`src/rtl/cdb_arbiter.sv`:
```
// cdb_arbiter: two tagged-result FIFOs (ALU, memory unit) drained round-robin
// onto one registered common-data-bus broadcast slot. Provides registered
// stall back-pressure per producer, a sticky overflow flag and a full flush.
module cdb_arbiter #(
  parameter int DEPTH  = 4,
  parameter int TAG_W  = 3,
  parameter int DATA_W = 32
) (
  input  logic              clk,
  input  logic              rst,
  input  logic              flush,
  input  logic [TAG_W-1:0]  alu_des,
  input  logic [DATA_W-1:0] alu_data,
  input  logic [TAG_W-1:0]  mem_des,
  input  logic [DATA_W-1:0] mem_data,
  output logic              alu_stall,
  output logic              mem_stall,
  output logic [TAG_W-1:0]  cdb_des,
  output logic [DATA_W-1:0] cdb_data,
  output logic              cdb_src,
  output logic              overflow
);

  localparam int PTR_W = $clog2(DEPTH);
  localparam int CNT_W = PTR_W + 1;
  localparam logic [CNT_W-1:0] FULL_CNT  = CNT_W'(DEPTH);
  // One slot of slack is kept for a result already launched when stall rises.
  localparam logic [CNT_W-1:0] STALL_CNT = CNT_W'(DEPTH - 1);

  // Source index 0 is the ALU, 1 is the memory unit; cdb_src uses the same code.
  logic [TAG_W-1:0]  in_tag_p0 [2];
  logic [DATA_W-1:0] in_dat_p0 [2];

  logic [TAG_W-1:0]  tag_mem [2][DEPTH];
  logic [DATA_W-1:0] dat_mem [2][DEPTH];
  logic [PTR_W-1:0]  wptr    [2];
  logic [PTR_W-1:0]  rptr    [2];
  logic [CNT_W-1:0]  cnt     [2];
  logic [CNT_W-1:0]  cnt_nxt [2];

  logic [1:0] not_empty;
  logic [1:0] full;
  logic [1:0] push_req;
  logic [1:0] push;
  logic [1:0] grant;
  logic [1:0] drop;

  // 1 = memory was granted last, so the ALU wins the next tie.
  logic last_grant;

  logic              vld_p0;
  logic              head_src_p0;
  logic [TAG_W-1:0]  head_tag_p0;
  logic [DATA_W-1:0] head_dat_p0;

  // ---- stage p0: arbitration on pre-edge occupancy, push/pop qualification
  // Decide grant, accepted pushes, dropped pushes and next occupancy.
  always_comb begin
    in_tag_p0[0] = alu_des;
    in_dat_p0[0] = alu_data;
    in_tag_p0[1] = mem_des;
    in_dat_p0[1] = mem_data;

    not_empty = '0;
    full      = '0;
    for (int s = 0; s < 2; s++) begin
      not_empty[s] = (cnt[s] != '0);
      full[s]      = (cnt[s] == FULL_CNT);
    end

    grant    = '0;
    grant[0] = not_empty[0] & (~not_empty[1] | last_grant);
    grant[1] = not_empty[1] & (~not_empty[0] | ~last_grant);

    push_req = '0;
    push     = '0;
    drop     = '0;
    for (int s = 0; s < 2; s++) begin
      push_req[s] = (in_tag_p0[s] != '0);
      // A full FIFO still accepts a push when its head leaves on the same edge.
      push[s]     = push_req[s] & ~flush & (~full[s] | grant[s]);
      drop[s]     = push_req[s] & ~flush & full[s] & ~grant[s];
      cnt_nxt[s]  = cnt[s] + CNT_W'(push[s]) - CNT_W'(grant[s]);
    end

    vld_p0      = |grant;
    head_src_p0 = grant[1];
    if (grant[1]) begin
      head_tag_p0 = tag_mem[1][rptr[1]];
      head_dat_p0 = dat_mem[1][rptr[1]];
    end else begin
      head_tag_p0 = tag_mem[0][rptr[0]];
      head_dat_p0 = dat_mem[0][rptr[0]];
    end
  end

  // FIFO pointers and occupancy; flush empties both queues.
  always_ff @(posedge clk or negedge rst) begin
    if (!rst) begin
      for (int s = 0; s < 2; s++) begin
        wptr[s] <= '0;
        rptr[s] <= '0;
        cnt[s]  <= '0;
      end
    end else if (flush) begin
      for (int s = 0; s < 2; s++) begin
        wptr[s] <= '0;
        rptr[s] <= '0;
        cnt[s]  <= '0;
      end
    end else begin
      for (int s = 0; s < 2; s++) begin
        if (push[s]) begin
          wptr[s] <= wptr[s] + PTR_W'(1);
        end
        if (grant[s]) begin
          rptr[s] <= rptr[s] + PTR_W'(1);
        end
        cnt[s] <= cnt_nxt[s];
      end
    end
  end

  // Entry storage; data only, so no reset.
  always_ff @(posedge clk) begin
    for (int s = 0; s < 2; s++) begin
      if (push[s]) begin
        tag_mem[s][wptr[s]] <= in_tag_p0[s];
        dat_mem[s][wptr[s]] <= in_dat_p0[s];
      end
    end
  end

  // Registered stall derived from the post-edge occupancy.
  always_ff @(posedge clk or negedge rst) begin
    if (!rst) begin
      alu_stall <= 1'b0;
      mem_stall <= 1'b0;
    end else if (flush) begin
      alu_stall <= 1'b0;
      mem_stall <= 1'b0;
    end else begin
      alu_stall <= (cnt_nxt[0] >= STALL_CNT);
      mem_stall <= (cnt_nxt[1] >= STALL_CNT);
    end
  end

  // Round-robin history; only moves when a grant is actually issued.
  always_ff @(posedge clk or negedge rst) begin
    if (!rst) begin
      last_grant <= 1'b1;
    end else if (flush) begin
      last_grant <= 1'b1;
    end else if (grant[0]) begin
      last_grant <= 1'b0;
    end else if (grant[1]) begin
      last_grant <= 1'b1;
    end
  end

  // Sticky overflow; survives flush, cleared only by reset.
  always_ff @(posedge clk or negedge rst) begin
    if (!rst) begin
      overflow <= 1'b0;
    end else if (|drop) begin
      overflow <= 1'b1;
    end
  end

  // ---- stage p1: registered broadcast slot
  // Load the granted head onto the bus; tag returns to 0 when idle, data/src hold.
  always_ff @(posedge clk or negedge rst) begin
    if (!rst) begin
      cdb_des  <= '0;
      cdb_data <= '0;
      cdb_src  <= 1'b0;
    end else if (flush) begin
      cdb_des <= '0;
    end else if (vld_p0) begin
      cdb_des  <= head_tag_p0;
      cdb_data <= head_dat_p0;
      cdb_src  <= head_src_p0;
    end else begin
      cdb_des <= '0;
    end
  end

endmodule

```
`config.mk`:
```
export PLATFORM = asap7
export DESIGN_NAME = cdb_arbiter
export DESIGN_NICKNAME = d
export VERILOG_FILES = /design/src/rtl/cdb_arbiter.sv
export SDC_FILE = /design/constraint.sdc
export NUM_CORES = 1
export LEC_CHECK = 0
export BUFFER_PORTS_ARGS = -buffer_cell BUFx2_ASAP7_75t_R
export CORE_MARGIN = 1.2
export CORE_UTILIZATION = 55
export CORNER = TC
export CTS_CLUSTER_SIZE = 16
export DETAILED_ROUTE_END_ITERATION = 7
export PLACE_DENSITY = 0.78
export SLEW_MARGIN = 20
export SYNTH_ARGS = -nofsm -noshare
export SYNTH_HDL_FRONTEND = slang
export SYNTH_SLANG_ARGS = --single-unit
```
`constraint.sdc`:
```
# times in ps, capacitances in fF
create_clock -name clk -period 350 [get_ports clk]
set_input_delay 0 -clock clk [delete_from_list [all_inputs] [get_ports clk]]
set_output_delay 0 -clock clk [all_outputs]
set_load 5 [all_outputs]
```
`asap7_excerpts/config.mk`:
```
# Excerpt of asap7/config.mk
# The design's config.mk overrides what is set with ?=.
export DONT_USE_CELLS          = *x1p*_ASAP7* *xp*_ASAP7*
export DONT_USE_CELLS          += SDF* ICG*
export MIN_ROUTING_LAYER       ?= M2
export MIN_CLK_ROUTING_LAYER   ?= M4
export MAX_ROUTING_LAYER       ?= M7
```
`asap7_excerpts/tech.lef`:
```
# Excerpt of asap7/lef/asap7_tech_1x_201209.lef
LAYER M2
  TYPE ROUTING ;
  DIRECTION HORIZONTAL ;
  WIDTH 0.018 ;
  PITCH 0.045 0.036 ;
END M2
LAYER M3
  TYPE ROUTING ;
  DIRECTION VERTICAL ;
  PITCH 0.036 ;
  WIDTH 0.018 ;
END M3
LAYER M4
  TYPE ROUTING ;
  DIRECTION HORIZONTAL ;
  PITCH 0.048 ;
  WIDTH 0.024 ;
END M4
LAYER M5
  TYPE ROUTING ;
  DIRECTION VERTICAL ;
  PITCH 0.048 ;
  WIDTH 0.024 ;
END M5
LAYER M6
  TYPE ROUTING ;
  DIRECTION HORIZONTAL ;
  PITCH 0.064 ;
  WIDTH 0.032 ;
END M6
LAYER M7
  TYPE ROUTING ;
  DIRECTION VERTICAL ;
  PITCH 0.064 ;
  WIDTH 0.032 ;
  TYPE ROUTING ;
  DIRECTION VERTICAL ;
END M7
# Excerpt of asap7/lef/asap7sc7p5t_28_R_1x_220121a.lef
SITE asap7sc7p5t
  CLASS CORE ;
  SIZE 0.054 BY 0.270 ;
END asap7sc7p5t
```
`asap7_excerpts/setRC.tcl`:
```
# Excerpt of asap7/setRC.tcl
# Resistance in kohm and capacitance in fF, per um of wire. Final timing uses extracted values instead.
set_layer_rc -layer M2 -resistance 4.62311E-02 -capacitance 1.84542E-01
set_layer_rc -layer M3 -resistance 3.63251E-02 -capacitance 1.53955E-01
set_layer_rc -layer M4 -resistance 2.03083E-02 -capacitance 1.89434E-01
set_layer_rc -layer M5 -resistance 1.93005E-02 -capacitance 1.71593E-01
set_layer_rc -layer M6 -resistance 1.18619E-02 -capacitance 1.76146E-01
set_layer_rc -layer M7 -resistance 1.25311E-02 -capacitance 1.47030E-01
set_wire_rc -signal -resistance 3.23151E-02 -capacitance 1.73323E-01
set_wire_rc -clock -resistance 5.13971E-02 -capacitance 1.44549E-01
```
`asap7_excerpts/cells.lib`:
```
/* Excerpt of the cell library that the flow read, with its values unchanged. Cells: for some kinds
   of gate, the type with the most total area after synthesis of the first run. It also covers part
   of the worst setup path after synthesis of the first run. Delay tables are given for some arcs of
   that path, cut to the rows and columns near its slews and loads. Of an arc's conditions, only
   those that set its delay on the path are kept. The other tables are samples, cut to their first
   index points. All files have the units and conditions of the first. Other cells, attributes and
   tables are omitted. */
/* asap7/lib/NLDM/asap7sc7p5t_SEQ_RVT_TT_nldm_220123.lib */
library (asap7sc7p5t_SEQ_RVT_TT_nldm_220123) {
  delay_model : table_lookup;
  capacitive_load_unit (1,ff);
  leakage_power_unit : "1pW";
  time_unit : "1ps";
  voltage_unit : "1V";
  nom_temperature : 25;
  nom_voltage : 0.7;
  operating_conditions (PVT_0P7V_25C) {
    process : 1;
    temperature : 25;
    voltage : 0.7;
  }
  lu_table_template (delay_template_7x7) {
    variable_1 : input_net_transition;
    variable_2 : total_output_net_capacitance;
  }
  power_lut_template (passive_power_template_7x1) {
    variable_1 : input_transition_time;
  }
  cell (DFFASRHQNx1_ASAP7_75t_R) {
    area : 0.37908;
    pin (QN) {
      direction : output;
      function : "IQN";
      timing () {
        related_pin : "CLK";
        timing_sense : non_unate;
        timing_type : rising_edge;
        cell_fall (delay_template_7x7) {
          index_1 ("5, 10");
          index_2 ("2.88, 5.76, 11.52");
          values ( \
            "67.2161, 80.6453, 102.26", \
            "68.9454, 82.3745, 103.994" \
          );
        }
      }
    }
    pin (CLK) {
      direction : input;
      capacitance : 0.462899;
    }
    pin (D) {
      direction : input;
      capacitance : 0.561679;
    }
    pin (RESETN) {
      direction : input;
      capacitance : 0.73979;
    }
    pin (SETN) {
      direction : input;
      capacitance : 1.07945;
    }
    ff (IQN,IQNN) {
      clear : "!SETN";
      clocked_on : "CLK";
      next_state : "!D";
      preset : "!RESETN";
    }
  }
  cell (DFFHQNx1_ASAP7_75t_R) {
    area : 0.2916;
    leakage_power () {
      value : 229.737;
    }
    pin (QN) {
      direction : output;
      function : "IQN";
    }
    pin (CLK) {
      direction : input;
      capacitance : 0.474736;
      internal_power () {
        when : "(!D * !QN)";
        fall_power (passive_power_template_7x1) {
          index_1 ("5, 10");
          values ( \
            "0.573837, 0.570405" \
          );
        }
      }
    }
    pin (D) {
      direction : input;
      capacitance : 0.558822;
    }
    ff (IQN,IQNN) {
      clocked_on : "CLK";
      next_state : "!D";
    }
  }
}
/* asap7/lib/NLDM/asap7sc7p5t_SIMPLE_RVT_TT_nldm_211120.lib.gz */
library (asap7sc7p5t_SIMPLE_RVT_TT_nldm_211120) {
  lu_table_template (delay_template_7x7_x1) {
    variable_1 : input_net_transition;
    variable_2 : total_output_net_capacitance;
  }
  cell (AND3x1_ASAP7_75t_R) {
    area : 0.08748;
    pin (Y) {
      direction : output;
      function : "(A * B * C)";
      timing () {
        related_pin : "C";
        timing_sense : positive_unate;
        timing_type : combinational;
        cell_fall (delay_template_7x7_x1) {
          index_1 ("5, 10, 20");
          index_2 ("0.72, 1.44, 2.88");
          values ( \
            "15.2217, 17.9227, 22.8361", \
            "17.0598, 19.7513, 24.6789", \
            "20.4921, 23.1757, 28.1149" \
          );
        }
      }
    }
    pin (A) {
      direction : input;
      capacitance : 0.589755;
    }
    pin (B) {
      direction : input;
      capacitance : 0.553015;
    }
    pin (C) {
      direction : input;
      capacitance : 0.55229;
    }
  }
  cell (FAx1_ASAP7_75t_R) {
    area : 0.20412;
    pin (CON) {
      direction : output;
      function : "(!A * !B) + (!A * !CI) + (!B * !CI)";
      timing () {
        related_pin : "CI";
        timing_sense : negative_unate;
        timing_type : combinational;
        when : "(!A * B)";
        cell_rise (delay_template_7x7_x1) {
          index_1 ("10, 20");
          index_2 ("0.72, 1.44, 2.88");
          values ( \
            "20.0723, 25.8776, 37.3081", \
            "23.0903, 28.9828, 40.3977" \
          );
        }
      }
    }
    pin (SN) {
      direction : output;
      function : "(A * B * !CI) + (A * !B * CI) + (!A * B * CI) + (!A * !B * !CI)";
    }
    pin (A) {
      direction : input;
      capacitance : 1.82696;
    }
    pin (B) {
      direction : input;
      capacitance : 1.99671;
    }
    pin (CI) {
      direction : input;
      capacitance : 1.49446;
    }
  }
  cell (NAND2x1_ASAP7_75t_R) {
    area : 0.08748;
    leakage_power () {
      value : 91.2355;
    }
    pin (Y) {
      direction : output;
      function : "(!A) + (!B)";
    }
    pin (A) {
      direction : input;
      capacitance : 0.990183;
    }
    pin (B) {
      direction : input;
      capacitance : 0.990331;
    }
  }
  cell (NOR2x1_ASAP7_75t_R) {
    area : 0.08748;
    leakage_power () {
      value : 82.0628;
    }
    pin (Y) {
      direction : output;
      function : "(!A * !B)";
    }
    pin (A) {
      direction : input;
      capacitance : 1.00136;
    }
    pin (B) {
      direction : input;
      capacitance : 1.01718;
    }
  }
  cell (OR3x1_ASAP7_75t_R) {
    area : 0.08748;
    pin (Y) {
      direction : output;
      function : "(A) + (B) + (C)";
      timing () {
        related_pin : "A";
        timing_sense : positive_unate;
        timing_type : combinational;
        cell_rise (delay_template_7x7_x1) {
          index_1 ("5, 10, 20, 40");
          index_2 ("0.72, 1.44, 2.88");
          values ( \
            "13.3047, 16.365, 22.1807", \
            "14.9804, 18.0349, 23.8598", \
            "17.8554, 20.9173, 26.7486", \
            "21.6362, 24.7738, 30.6284" \
          );
        }
      }
    }
    pin (A) {
      direction : input;
      capacitance : 0.591509;
    }
    pin (B) {
      direction : input;
      capacitance : 0.553062;
    }
    pin (C) {
      direction : input;
      capacitance : 0.553348;
    }
  }
  cell (XNOR2x2_ASAP7_75t_R) {
    area : 0.16038;
    pin (Y) {
      direction : output;
      function : "(A * B) + (!A * !B)";
      timing () {
        related_pin : "A";
        timing_sense : negative_unate;
        timing_type : combinational;
        when : "!B";
        cell_fall (delay_template_7x7_x1) {
          index_1 ("40, 80");
          index_2 ("1.44, 2.88");
          values ( \
            "43.2003, 46.8208", \
            "49.7252, 53.332" \
          );
        }
      }
    }
    pin (A) {
      direction : input;
      capacitance : 0.972655;
    }
    pin (B) {
      direction : input;
      capacitance : 0.940348;
    }
  }
}
```
# After elaboration in Yosys (flattened, before gate mapping)
# Memory sizes are Yosys's and may differ from the RTL's.
# Cells that the tools add are included.
[totals] regBits=54 ramBits=280 out_inout_bits=39 word_cells=115 n_memories=2
[memory_table] name="dat_mem" words=2 word_bits=128 read_ports=2 rd_ports_with_merged_regs=0 wr=2 line_no="35" rtl="logic [DATA_W-1:0] dat_mem [2][DEPTH];"
[memory_table] name="tag_mem" words=2 word_bits=12 read_ports=2 rd_ports_with_merged_regs=0 wr=2 line_no="34" rtl="logic [TAG_W-1:0] tag_mem [2][DEPTH];"
[op_classes] addsub=8 order_cmp=8 eq_ne=2 n_mux=42 n_bitwise=26 n_reduce_logical=14
[op_table] cell="$mux W128" n=2
[op_table] cell="$mux W32" n=7
[op_table] cell="$bmux W32 S2" n=2
[op_table] cell="$demux W32 S2" n=2
[op_table] cell="$mux W3" n=9
[op_table] cell="$mux W12" n=2
[op_table] cell="$reduce_bool A3 Y1" n=5
[op_table] cell="$bmux W3 S2" n=2
[op_table] cell="$demux W3 S2" n=2
[op_table] cell="$ge A3 B3 Y1 const B" n=4
[op_table] cell="$not A2 Y3" n=4
[op_table] cell="$and A1 B1 Y1" n=10
[op_table] cell="$add A2 B1 Y2 const B" n=4
[op_table] cell="$mux W2" n=4
[op_table] cell="$mux W4" n=2
[op_table] cell="$not A1 Y1" n=8
[op_table] cell="$reduce_bool A2 Y1" n=4
[op_table] cell="$mux W1" n=7
[op_table] cell="$add A3 B1 Y3" n=2
[op_table] cell="$eq A3 B3 Y1 const B" n=2
[op_table] cell="$ge A3 B2 Y1 const B" n=2
[op_table] cell="$lt A3 B1 Y1 const B" n=2
[op_table] cell="$mux W6" n=1
[op_table] cell="$sub A3 B1 Y3" n=2
[op_table] cell="other kinds (4)" n=9

# Logic depth before layout (Yosys ltp)
# Gate-level depths: netlist of the first run.
[logic_depth] ltp_word=10 ltp_mapped=12 depth_no_buf=10

# Worst setup path before layout of the first run
# Ideal clock, no wire load.
[synth_path] kind="register to register" start="register cnt[4] in the netlist's numbering" end="register mem_stall" setup_ps=18.8 t_arrival_ps=366.2 required_ps=331.2 setup_slack_ps=-35.0 path_stages_with_launch=13 path_buffers=2 period_less_slack_ps=385.0 cell_sequence="DFFASRHQNx1 -> AND3x2 -> BUFx6f -> OR4x1 -> BUFx6f -> AND3x1 -> NOR2x1 -> NOR2x1 -> FAx1 -> XNOR2x2 -> XNOR2x2 -> AND2x2 -> OR3x1"
[synth_via] elab_chain_len=10
[synth_rtl] item="from (decl)" line_no="38" rtl="logic [CNT_W-1:0] cnt [2];"
[synth_rtl] item="from (signal, indexed assignment)" line_no="119" rtl="cnt[s] <= cnt_nxt[s];"
[synth_rtl] item="$reduce_bool A3 Y1 (*)" line_no="67" rtl="not_empty[s] = (cnt[s] != '0);"
[synth_rtl] item="$not A1 Y1 (*)" line_no="73" rtl="grant[1] = not_empty[1] & (~not_empty[0] | ~last_grant);"
[synth_rtl] item="$or A1 B1 Y1 (*)" line_no="73"
[synth_rtl] item="$and A1 B1 Y1 (*)" line_no="73"
[synth_rtl] item="$or A1 B1 Y1" line_no="81" rtl="push[s] = push_req[s] & ~flush & (~full[s] | grant[s]);"
[synth_rtl] item="$and A1 B1 Y1" line_no="81"
[synth_rtl] item="$add A3 B1 Y3" line_no="83" rtl="cnt_nxt[s] = cnt[s] + CNT_W'(push[s]) - CNT_W'(grant[s]);"
[synth_rtl] item="$sub A3 B1 Y3 (*)" line_no="83"
[synth_rtl] item="$ge A3 B2 Y1 (*)" line_no="144" rtl="mem_stall <= (cnt_nxt[1] >= STALL_CNT);"
[synth_rtl] item="$mux W1 (*)" line_no="139" rtl="end else if (flush) begin"
[synth_rtl] item="to (signal assigned)" line_no="144"
[synth_rtl] item="to (decl)" line_no="17" rtl="output logic mem_stall,"
# Every way passes the cells marked *; elsewhere a longest branch is shown, timed or not.
# A chain may end at the register's enable or synchronous reset.

# Worst setup path in the final report of the first run
[layout_path] start="register cnt[1] in the netlist's numbering" end="register mem_stall"
[layout_via] elab_chain_len=8 elab_cells_between_ends=10 cone_classes="add/sub (2); order compare (1); eq/ne (1); mux (1); bitwise (4); reduce/logical (1)"
[layout_rtl] item="$reduce_bool A3 Y1 / $eq A3 B3 Y1 (equally long branches)" line_no="67, 68"
[layout_rtl] item="$and A1 B1 Y1 / $not A1 Y1 (equally long branches)" line_no="73, 81"
[layout_rtl] item="$or A1 B1 Y1" line_no="81"
[layout_rtl] item="$and A1 B1 Y1" line_no="81"
[layout_rtl] item="$add A3 B1 Y3" line_no="83"
[layout_rtl] item="$sub A3 B1 Y3 (*)" line_no="83"
[layout_rtl] item="$ge A3 B2 Y1 (*)" line_no="144"
[layout_rtl] item="$mux W1 (*)" line_no="139"
# Marked as above.

# Cells and area after synthesis of the first run, for the excerpt's cell types
[synth_cells_by_type] lib_cell="DFFHQNx1" n=280 total_area_um2=81.648
[synth_cells_by_type] lib_cell="NOR2x1" n=248 total_area_um2=21.695
[synth_cells_by_type] lib_cell="DFFASRHQNx1" n=54 total_area_um2=20.470
[synth_cells_by_type] lib_cell="NAND2x1" n=184 total_area_um2=16.096
[synth_cells_by_type] lib_cell="OR3x1" n=44 total_area_um2=3.849
[synth_cells_by_type] lib_cell="XNOR2x2" n=7 total_area_um2=1.123
[synth_cells_by_type] lib_cell="AND3x1" n=10 total_area_um2=0.875
[synth_cells_by_type] lib_cell="FAx1" n=2 total_area_um2=0.408
[synth_cells_by_type] lib_cell="other types (27)" n=933 total_area_um2=85.351
[synth_cells_by_type] lib_cell="all cells" n=1762 total_area_um2=231.516

# Cell delays on the worst setup path before layout of the first run
# Ideal clock, no wire load.
[synth_launch] kind="register to register" launch_clock_arrival_ps=0.0
[synth_path_arcs] lib_cell="DFFASRHQNx1" pins="CLK to QN" edges="rise to fall" input_slew_ps=0.0 fanout=7 load_fF=5.22 cell_delay_ps=76.4
[synth_path_arcs] lib_cell="AND3x2" pins="A to Y" edges="fall to fall" input_slew_ps=53.0 fanout=1 load_fF=1.20 cell_delay_ps=29.5
[synth_path_arcs] lib_cell="BUFx6f" pins="A to Y" edges="fall to fall" input_slew_ps=9.7 fanout=9 load_fF=6.33 cell_delay_ps=20.2
[synth_path_arcs] lib_cell="OR4x1" pins="C to Y" edges="fall to fall" input_slew_ps=11.9 fanout=1 load_fF=1.20 cell_delay_ps=40.1
[synth_path_arcs] lib_cell="BUFx6f" pins="A to Y" edges="fall to fall" input_slew_ps=17.8 fanout=8 load_fF=5.23 cell_delay_ps=22.3
[synth_path_arcs] lib_cell="AND3x1" pins="C to Y" edges="fall to fall" input_slew_ps=10.8 fanout=2 load_fF=1.53 cell_delay_ps=20.3
[synth_path_arcs] lib_cell="NOR2x1" pins="B to Y" edges="fall to rise" input_slew_ps=13.6 fanout=2 load_fF=1.57 cell_delay_ps=14.4
[synth_path_arcs] lib_cell="NOR2x1" pins="B to Y" edges="rise to fall" input_slew_ps=19.2 fanout=1 load_fF=1.49 cell_delay_ps=14.7
[synth_path_arcs] lib_cell="FAx1" pins="CI to CON" edges="fall to rise" input_slew_ps=16.8 fanout=1 load_fF=0.97 cell_delay_ps=24.1
[synth_path_arcs] lib_cell="XNOR2x2" pins="A to Y" edges="rise to fall" input_slew_ps=40.9 fanout=1 load_fF=0.84 cell_delay_ps=41.8
[synth_path_arcs] lib_cell="XNOR2x2" pins="B to Y" edges="fall to rise" input_slew_ps=10.1 fanout=1 load_fF=0.53 cell_delay_ps=27.7
[synth_path_arcs] lib_cell="AND2x2" pins="B to Y" edges="rise to rise" input_slew_ps=9.3 fanout=2 load_fF=1.15 cell_delay_ps=20.1
[synth_path_arcs] lib_cell="OR3x1" pins="A to Y" edges="rise to rise" input_slew_ps=10.9 fanout=1 load_fF=0.56 cell_delay_ps=14.6
[synth_capture] t_arrival_ps=366.2 required_ps=331.2 setup_slack_ps=-35.0

==> results by group, run 1 <==
Status
  • Status: complete, but fails checks
  • Failing checks: setup timing

Power and ir drop
  • Final Power: just over 6000 uW
  • Pwr dens: 22100 mW/mm^2
  • Peak supply drop: ~8200 uV
  • P_leak: ~0.23 uW

CTS
  • H-tree lvl count: 2
  • Worst-path clk slew: 16 ps
  • CTS Buf Count: 40
  • Root buf cell: BUFx4
  • CTS tree: built
  • CTS sink cnt: between 300 and 400
  • Max Buffers Root-to-Sink: 3
  • Worst-Skew Late Latency: 97 ps

Logic synthesis
  • Synth area leader: DFFHQNx1
  • Sequential area share after synthesis: roughly 44%
  • Yosys cell types: 35
  • Cells after Synth: 1762
  • Syn avg cell area: 0.131 sq um
  • Yosys reg bits: 334
  • Mapped cell area: 232 sq um
  • Yosys warnings: 1
  • Synth area leaders: DFFHQNx1 35%, NOR2x1 9.4%, DFFASRHQNx1 8.8%
  • Synth top area share: 35.3%

Worst setup path
  • Worst path arrival time: 429 ps
  • Crit path capture type: flop
  • R2R cell count: 11
  • Worst EP required: approximately 430 ps
  • CP cell instances: BUFx6f, NAND2x1, OR4x1, AND3x1, NOR2x1, NOR2x1, FAx1, XNOR2x2, XNOR2x2, AND2x4, OR3x1
  • CP peak stage delay: 67 ps
  • Crit path max-delay cell type: DFFASRHQNx1
  • Worst setup SP type: flop
  • WS Path Type: reg2reg
  • Critical R2R Capture: mem_stall$_DFF_PN0_
  • Reg2reg setup slack: -0.2 ps
  • CP max FO: 2
  • Reg2Reg Launch Point: cnt[1]$_DFF_PN0_

Flow run
  • MaxCap Viol Count: 0

Timing
  • Final worst setup slack: -0.195 ps
  • Final hold slack: around 12 ps
  • Tmin final: 350 ps
  • Max Fclk: 2860 MHz
  • Relative max-transition margin: 20.8%
  • RSZ-0062 raised after global routing: yes
  • Worst Max-Slew Pin Slew: ~250 ps
  • Final slew viol count: 0
  • Final setup fails: 1
  • Final hold vios: 0
  • Tcrit/Tclk final: 100%
  • Worst Skew: 6.73 ps

Placement
  • Port-buffer cells: 111
  • Area after DPL: around 240 sq um
  • Worst slack at placement: -1.02 ps
  • DP Wirelength: approximately 2.7 mm
  • Placer Congestion: 0.558

Layout
  • Layout net count: 2353
  • Most frequent cells in the layout: 527 x BUFx2, 280 x DFFHQNx1, 248 x NOR2x1
  • Fill cells: 2111
  • Finished Cell Area: approximately 280 sq um
  • Layout cell share with drive strength beyond 1: 45.5%
  • Final core occ: ~66%
  • Ant. Diodes: 0
  • Most common cell after layout, fill and taps aside: BUFx2
  • Area Overhead vs Synth: 18.9%

Routing
  • ANT nets after route: 0
  • Via density: 6.69
  • Routed WL: 4.56 mm
  • WL per Instance: about 1.9 microns
  • Vias after detailed routing: ~16000
  • DRC errors left: 0
  • DRT iter0 DRCs: a little under 500
  • DRT Pass-1 Iters: 4

Worst hold path
  • Hold WC Path Type: in2async

GRT
  • Vias in the first global route: 15800
  • Largest net degree at the start of global routing: 144
  • First-pass GRT wire length: between 7 and 8 mm
  • All-layer global routing usage: 10.3%
  • GR Overflow Total: 0

Floorplanning
  • Rows: 75
  • Die X: 22.9 microns
  • Core area: 414 sq um
  • Die area: 525 sq um
  • I/O pins: 112
  • Die Ht: around 23 microns
  • Starting Density: 55.9%
## synth_stat cells
master       number
AO221x2           1
BUFx12f          21
AND3x2            1
OR4x1             4
AND5x1            2
BUFx2            74
AND3x1           10
XOR2x2            2
OR5x1             2
OA21x2          108
AOI21x1           2
DFFASRHQNx1      54
AND2x4           20
AND4x2            4
AND4x1            2
BUFx6f            8
OR2x2             1
OA211x2         111
AO21x1          170
INVx8             1
NAND3x1           1
XNOR2x2           7
OR5x2             1
TIEHIx1           1
BUFx3            23
OR3x1            44
NAND2x1         184
BUFx4f            5
NOR2x1          248
AO21x2          144
OAI21x1           5
DFFHQNx1        280
INVx1           193
FAx1              2
AND2x2           26
## critical path: cells and delay by family, from the launching register on
kind                       cells  cell delay, ps
buffers and inverters          1              24
xor gates and xnor gates       2              70
and+or+nand+nor                7             144
DFF                            1              67
adders and majority gates      1              26
## worst max-delay path by stage
stage	slack, ps	start	cells after the start	endpoint
2_1_floorplan	-35	cnt[4]$_DFF_PN0_	12	mem_stall$_DFF_PN0_
3_3_place_gp	4	cnt[1]$_DFF_PN0_	11	mem_stall$_DFF_PN0_
3_5_place_dp	-1	cnt[1]$_DFF_PN0_	11	mem_stall$_DFF_PN0_
4_1_cts	0.5	cnt[1]$_DFF_PN0_	11	mem_stall$_DFF_PN0_
5_1_grt	-8	cnt[1]$_DFF_PN0_	11	mem_stall$_DFF_PN0_
6_report	-0.2	cnt[1]$_DFF_PN0_	11	mem_stall$_DFF_PN0_
## routing by layer
metal	routed length, microns	up-vias	GRT usage (%)
M7	0	-	0
M6	0	0	0
M5	127	0	2.26
M4	391	129	2.14
M3	2340	777	22.3
M2	1700	8810	23.3
M1	-	6704	-
## report_power, final
| group | internal [uW] | switching (uW) |
|---|---|---|
| clock network | 469 | 390 |
| registers | 2070 | 396 |
| logic | 1530 | 1230 |
## metrics by stage
| step | instances | setup TNS [ps] |
|---|---|---|
| 4_1_cts | 2455 | 0 |
| 3_3_place_gp | 1989 | 0 |
| 6_report | 2455 | -0.195 |
| 3_5_place_dp | 1989 | -1.02 |
| 2_1_floorplan | 1815 | -87.4 |
| 5_1_grt | 2455 | -10.4 |
## sequential cells by signal (all words and copies together), names as in the netlist
register and cells:
wptr 4, alu_stall 1, cnt 6, overflow 1, mem_stall 1, last_grant 1, dat_mem 256, cdb_data 32
tag_mem 24, rptr 4, cdb_src 1, cdb_des 3
## repair_timing
action,in CTS,in global routing
setup buffers,1,0
endpoints found under the hold margin,340,0
setup endpoints to repair,1,4
pin swaps,5,2
cloned,0,0
hold buffers,396,0
resized for setup,1,3
## cells by family (layout without fill, tap and decap cells)
logic type      Yosys count  after routing  share of synthesized area, %
other cells               1             54                        0.0189
xor+xnor                  9              9                         0.623
flops                   334            334                          44.1
compound gates          541            541                          23.5
fa+ha+maj                 2              2                         0.176
buf+inv                 325            815                          10.0
simple gates            550            550                          21.5
## layout make-up
type                            instances  area [sq um]  share of cell area, %
Inverter                              194          8.59                   3.12
Tie cell                               54          2.36                  0.858
Tap cell                              150          4.37                   1.59
Clock buffer                           68          9.14                   3.32
Sequential cell                       334           102                   37.1
Clock inverter                          1        0.0729                 0.0265
Timing Repair Buffer                  552          42.4                   15.4
Multi-Input combinational cell       1102           106                   38.6
No activity file was read; power rests on OpenSTA's default activity.
==> run 2: changes to the inputs <==
--- a/config.mk
+++ b/config.mk
@@ -6,7 +6,7 @@
 export NUM_CORES = 1
 export LEC_CHECK = 0
 export BUFFER_PORTS_ARGS = -buffer_cell BUFx2_ASAP7_75t_R
-export CORE_MARGIN = 1.2
+export CORE_MARGIN = 1
 export CORE_UTILIZATION = 55
 export CORNER = TC
 export CTS_CLUSTER_SIZE = 16
==> run 2 against run 1 <==
Compared with the run above: sequential cell count unchanged; highest routed layer unchanged; setup slack got worse by 2.5 ps; clock skew increased by 0.76 ps; largest cell class unchanged; final area increased by 0.55%; sequential share of layout area decreased by 0.20 points; the flow still finishes with violations (setup timing); cell count increased by 0.37%; combinational power about the same; global-route usage increased by 0.35 points.
==> results by group, run 2 (synthesized netlist as in run 1, its figures left out) <==
Layout
  • Area Overhead vs Synth: 19.5%
  • Final instance count without filler cells: 2464
  • Ant. Diodes: 0
  • Layout cell share with drive strength beyond 1: approximately 46%
  • Area of the multi-input gates: 106 sq um
  • Finished Cell Area: 277 sq um
  • Max reg flops: around 260
  • Fill cells: ~2100
  • Layout net count: ~2400
  • Final core occ: 66.8%
  • Most frequent cells in the layout: 524 x BUFx2, 280 x DFFHQNx1, 247 x NOR2x1
  • Register Area: 102 sq um
  • Most common cell after layout, fill and taps aside: BUFx2

Power and ir drop
  • Pwr dens: 22200 mW/mm^2
  • Peak supply drop: 8880 uV
  • P_leak: 0.229 uW

Worst hold path
  • Hold WC Path Type: in2async

Worst setup path
  • Worst EP required: approximately 430 ps
  • CP peak stage delay: between 60 and 70 ps
  • Reg2Reg Launch Point: cnt[1]$_DFF_PN0_
  • Worst setup SP type: flop
  • Worst path arrival time: 431 ps
  • Crit path capture type: flop
  • CP cell instances: BUFx6f, NAND2x2, OR4x1, AND3x1, NOR2x1, NOR2x1, FAx1, XNOR2x2, XNOR2x2, AND2x4, OR3x1
  • Crit path max-delay cell type: DFFASRHQNx1
  • WS Path Type: reg2reg
  • Critical path startpoint: cnt[1]$_DFF_PN0_
  • CP max FO: 2
  • R2R cell count: 11

Timing
  • Final setup fails: 1
  • Total negative setup slack: -2.72 ps
  • Final hold vios: 0
  • Max Fclk: 2840 MHz
  • Worst Skew: 7.49 ps
  • Final slew viol count: 0
  • Relative max-transition margin: 26.6%
  • Final worst setup slack: -2.72 ps
  • Tmin final: around 350 ps
  • Worst Max-Slew Pin Slew: 235 ps
  • Final hold slack: approximately 13 ps
  • RSZ-0062 raised after global routing: yes
  • Tcrit/Tclk final: 101%

Placement
  • Area after DPL: 237 sq um
  • Inst Count DP: 1994
  • Port-buffer cells: ~110
  • DP Wirelength: roughly 2.7 mm
  • Placer Congestion: 0.564

Status
  • Failing checks: setup timing
  • Status: complete, but fails checks

CTS
  • Root buf cell: BUFx4
  • CTS Buf Count: 40
  • H-tree lvl count: 2
  • CTS sink cnt: 334
  • Max Buffers Root-to-Sink: 3
  • CTS tree: built
  • Worst-Skew Late Latency: about 100 ps
  • Worst-path clk slew: 15 ps

Floorplanning
  • I/O pins: 112
  • Die Ht: 22.5 microns
  • Die area: 507 sq um
  • Rows: 75
  • Die X: between 20 and 25 microns
  • Core area: 414 sq um
  • Starting Density: a little under three fifths

GRT
  • All-layer global routing usage: between 10% and 20%
  • GR Overflow Total: 0
  • Vias in the first global route: ~16000
  • First-pass GRT wire length: 7.29 mm
  • Largest net degree at the start of global routing: between 100 and 150

Routing
  • Routed M2 length: 1.66 mm
  • Via density: 6.65
  • DRT Pass-1 Iters: 4
  • ANT nets after route: 0
  • Vias after detailed routing: approximately 16000
  • Routed wl M4: 404 microns
  • DRT iter0 DRCs: 439
  • Routed WL: 4.47 mm
  • WL M3: 2.27 mm
  • DRC errors left: 0
  • WL per Instance: between 1.5 and 2 microns

Flow run
  • MaxCap Viol Count: 0
-- run 2: cell types whose count changed in the layout (fill, tap and decap cells not counted), moves of 2 or more --
cell	previous run	this run
BUFx2	527	524
BUFx3	29	36
AND4x1	2	0
BUFx4	5	7
BUFx4f	6	10
AND4x2	4	6
-- run 2: what timing repair did --
item / 4_1_cts / 5_1_grt
hold buffers: 400 / 0
endpoints found under the hold margin: 352 / 0
setup endpoints to repair: 1 / 30
gates resized for setup: 0 / 12
pin swaps: 0 / 7
setup buffers: 1 / 1
-- run 2: final timing paths --
kind	end	slack, ps
worst max-delay path	mem_stall$_DFF_PN0_	-3
worst min-delay path	last_grant$_DFFE_PN1P_	13
worst max register to register	mem_stall$_DFF_PN0_	-3
worst min register to register	tag_mem[0][12]$_DFFE_PP_	66
max in group asynchronous	cdb_data[7]$_DFFE_PN0P_	255
min in group clk	dat_mem[0][123]$_DFFE_PP_	14
-- run 2: layout make-up --
class                   instances  share of cell area (%)
multi-input cells            1102                    38.5
flip-flops and latches        334                    36.9
repair buffers                562                    15.5
clock buffers                  68                    3.56
inverters                     194                    3.10
well taps                     150                    1.58
tie cells                      54                   0.853
-- run 2: report_power, final --
group          switching [uW]  internal [uW]  leakage, uW
Clock                     388            517       0.0129
Combinational            1230           1530        0.143
Sequential                396           2070       0.0731
-- run 2: worst max-delay path, delay by kind of cell, from the launching register on --
kind | cells | cell delay [ps]
XOR/XNOR | 2 | 71
adder cells (fa/ha/maj) | 1 | 30
buffers and inverters | 1 | 24
flip-flops | 1 | 68
AND/OR/NAND/NOR | 7 | 139
-- run 2: metal layers --
| layer | global-route usage (%) | share of wire [%] | vias up |
|---|---|---|---|
| M1 | - | - | 6723 |
| M2 | 24.2 | 37 | 8720 |
| M3 | 22.9 | 51 | 806 |
| M4 | 2.30 | 9.0 | 129 |
| M5 | 2.33 | 3.0 | 0 |
| M6 | 0 | 0 | 0 |
| M7 | 0 | 0 | - |
-- run 2: through the flow --
step | power (uW) | setup slack (ps)
4_1_cts | 6120 | 0.645
2_1_floorplan | 4820 | -35.0
6_report | 6140 | -2.72
3_3_place_gp | 5060 | 6.57
3_5_place_dp | 5090 | -0.568
5_1_grt | 6340 | -11.4
==> run 3: changes to the inputs <==
==> constraint.sdc (replaced) <==
# times in ps, capacitances in fF
create_clock -name clk -period 350 [get_ports clk]
set_input_delay 70 -clock clk [delete_from_list [all_inputs] [get_ports clk]]
set_output_delay 70 -clock clk [all_outputs]
set_load 5 [all_outputs]
==> run 3 against run 2 <==
Compared with the run above: the flow now finishes without violations; sequential share of layout area rose by 3.2 points; sequential power barely moved; clock power fell by 2%; utilization fell by 5.3 points; register-to-register slack improved by 4 ps; sequential cell count did not move; via count fell by 7.8%; worst hold slack got worse by 6.3 ps; non-clock buffer count fell by 307; clock-buffer cell count rose by 1; global-route usage fell by 0.53 points; maximum frequency rose by 1.1%.
==> results by group, run 3 (synthesized netlist as in run 1, its figures left out) <==
CTS
  • Worst-Skew Late Latency: 98 ps
  • Root buf cell: BUFx4
  • H-tree lvl count: 2
  • CTS tree: built
  • CTS sink cnt: 334
  • CTS Buf Count: 40
  • Max Buffers Root-to-Sink: 3
  • Worst-path clk slew: 16 ps

GRT
  • Largest net degree at the start of global routing: 50
  • GR Overflow Total: 0
  • First-pass GRT wire length: 6.84 mm
  • Vias in the first global route: 14000
  • All-layer global routing usage: 10.1%

Timing
  • Tmin final: ~350 ps
  • Final setup fails: 0
  • Final hold vios: 0
  • Worst Skew: 7.51 ps
  • Relative max-transition margin: 59.5%
  • Max Fclk: 2870 MHz
  • Final hold slack: 6.44 ps
  • Worst Max-Slew Pin Slew: 130 ps
  • Final worst setup slack: 1.19 ps
  • Final slew viol count: 0
  • RSZ-0062 raised after global routing: yes
  • Tcrit/Tclk final: 99.7%

Floorplanning
  • Die X: 22.5 microns
  • I/O pins: 112
  • Rows: 75
  • Starting Density: 55.9%
  • Die area: 507 sq um
  • Die Ht: 22.5 microns
  • Core area: 414 sq um

Layout
  • Max reg flops: 256
  • Most frequent cells in the layout: 280 x DFFHQNx1, 248 x NOR2x1, 193 x INVx1, 193 x BUFx2, 184 x NAND2x1
  • Area Overhead vs Synth: 10.1%
  • Final instance count without filler cells: 2159
  • Finished Cell Area: 255 sq um
  • Most common cell after layout, fill and taps aside: DFFHQNx1
  • Ant. Diodes: 0
  • Final core occ: roughly three fifths
  • Layout net count: 2056
  • Layout cell share with drive strength beyond 1: between 30% and 40%

Routing
  • Vias after detailed routing: 15100
  • Via density: 6.99
  • WL per Instance: 1.97 microns
  • DRC errors left: 0
  • Routed WL: roughly 4.3 mm
  • DRT iter0 DRCs: 408
  • Routed wl M4: between 300 and 400 microns
  • Routed M2 length: about 1.6 mm
  • DRT Pass-1 Iters: 4
  • WL M3: around 2.1 mm
  • ANT nets after route: 0

Worst setup path
  • CP max FO: 3
  • Worst EP required: 439 ps
  • CP peak stage delay: 70 ps
  • Worst Path Buf+Inv: 0
  • Most used cell, CP: XNOR2x2
  • Crit path max-delay cell type: DFFASRHQNx1
  • WS Path Type: reg2reg
  • Crit path capture type: flop
  • CP Depth: 10
  • CP delay by family, top: XOR/XNOR gates
  • R2R cell count: 10
  • Worst path arrival time: 437 ps
  • Reg2reg setup slack: around 1.2 ps
  • Worst setup SP type: flop
  • CP cell instances: NAND3x1, AND2x2, XNOR2x2, NOR2x1, FAx1, XOR2x2, XNOR2x2, AND2x4, AO21x1, OA21x2

Placement
  • Port-buffer cells: 111
  • Worst slack at placement: -19.9 ps
  • Area after DPL: approximately 240 sq um
  • Inst Count DP: slightly above 2000
  • DP Wirelength: 2.90 mm
  • Placer Congestion: about 0.56

Flow run
  • MaxCap Viol Count: 0

Power and ir drop
  • Pwr dens: 23600 mW/mm^2
  • P_leak: 0.210 uW
  • Peak supply drop: 7950 uV

Worst hold path
  • Hold WC Path Type: in2async

Status
  • Status: completed
run 3: path summary, 6_finish.rpt:
path	from	end
max	cnt[0]$_DFF_PN0_	alu_stall$_DFF_PN0_
min	rst	cdb_des[0]$_DFF_PN0_
max reg2reg	cnt[0]$_DFF_PN0_	alu_stall$_DFF_PN0_
min reg2reg	tag_mem[0][13]$_DFFE_PP_	tag_mem[0][13]$_DFFE_PP_
max in group asynchronous	rst	cdb_data[7]$_DFFE_PN0P_
min in group clk	flush	cnt[4]$_DFF_PN0_
run 3: cell type report:
type / count / area (sq um)
Inverter: 194 / 8.59
Clock buffer: 69 / 9.59
Clock inverter: 1 / 0.0729
Fill cell: 2134 / 160
Tap cell: 150 / 4.37
Tie cell: 54 / 2.36
Timing Repair Buffer: 255 / 21.5
Multi-Input combinational cell: 1102 / 106
Sequential cell: 334 / 102
run 3: stage by stage:
step | TNS, ps | total power [uW]
4_1_cts | -0.0867 | 6020
6_report | 0 | 6010
3_5_place_dp | -24.7 | 5130
2_1_floorplan | -87.4 | 4820
3_3_place_gp | -17.8 | 5090
5_1_grt | -14.6 | 6220
run 3: report_power, final:
group | leakage [uW] | total, uW | internal, uW | switching [uW]
Sequential | 0.0731 | 2470 | 2070 | 396
Clock | 0.0124 | 888 | 497 | 391
Combinational | 0.124 | 2650 | 1460 | 1200
Total | 0.210 | 6010 | 4030 | 1980
run 3: what timing repair did:
action | 4_1_cts | 5_1_grt
setup endpoints to repair | 1 | 22
pin swaps | 0 | 3
endpoints found under the hold margin | 206 | 27
hold buffers | 56 | 9
gates resized for setup | 2 | 4
setup buffers | 1 | 1
run 3: per-layer routing:
| layer | track usage (%) | vias up | part of all wire, % |
|---|---|---|---|
| M3 | 20.7 | 726 | 50 |
| M1 | - | 6111 | - |
| M4 | 2.32 | 117 | 8.9 |
| M5 | 2.48 | 0 | 3.1 |
| M7 | 0 | - | 0 |
| M2 | 24.0 | 8146 | 38 |
| M6 | 0 | 0 | 0 |
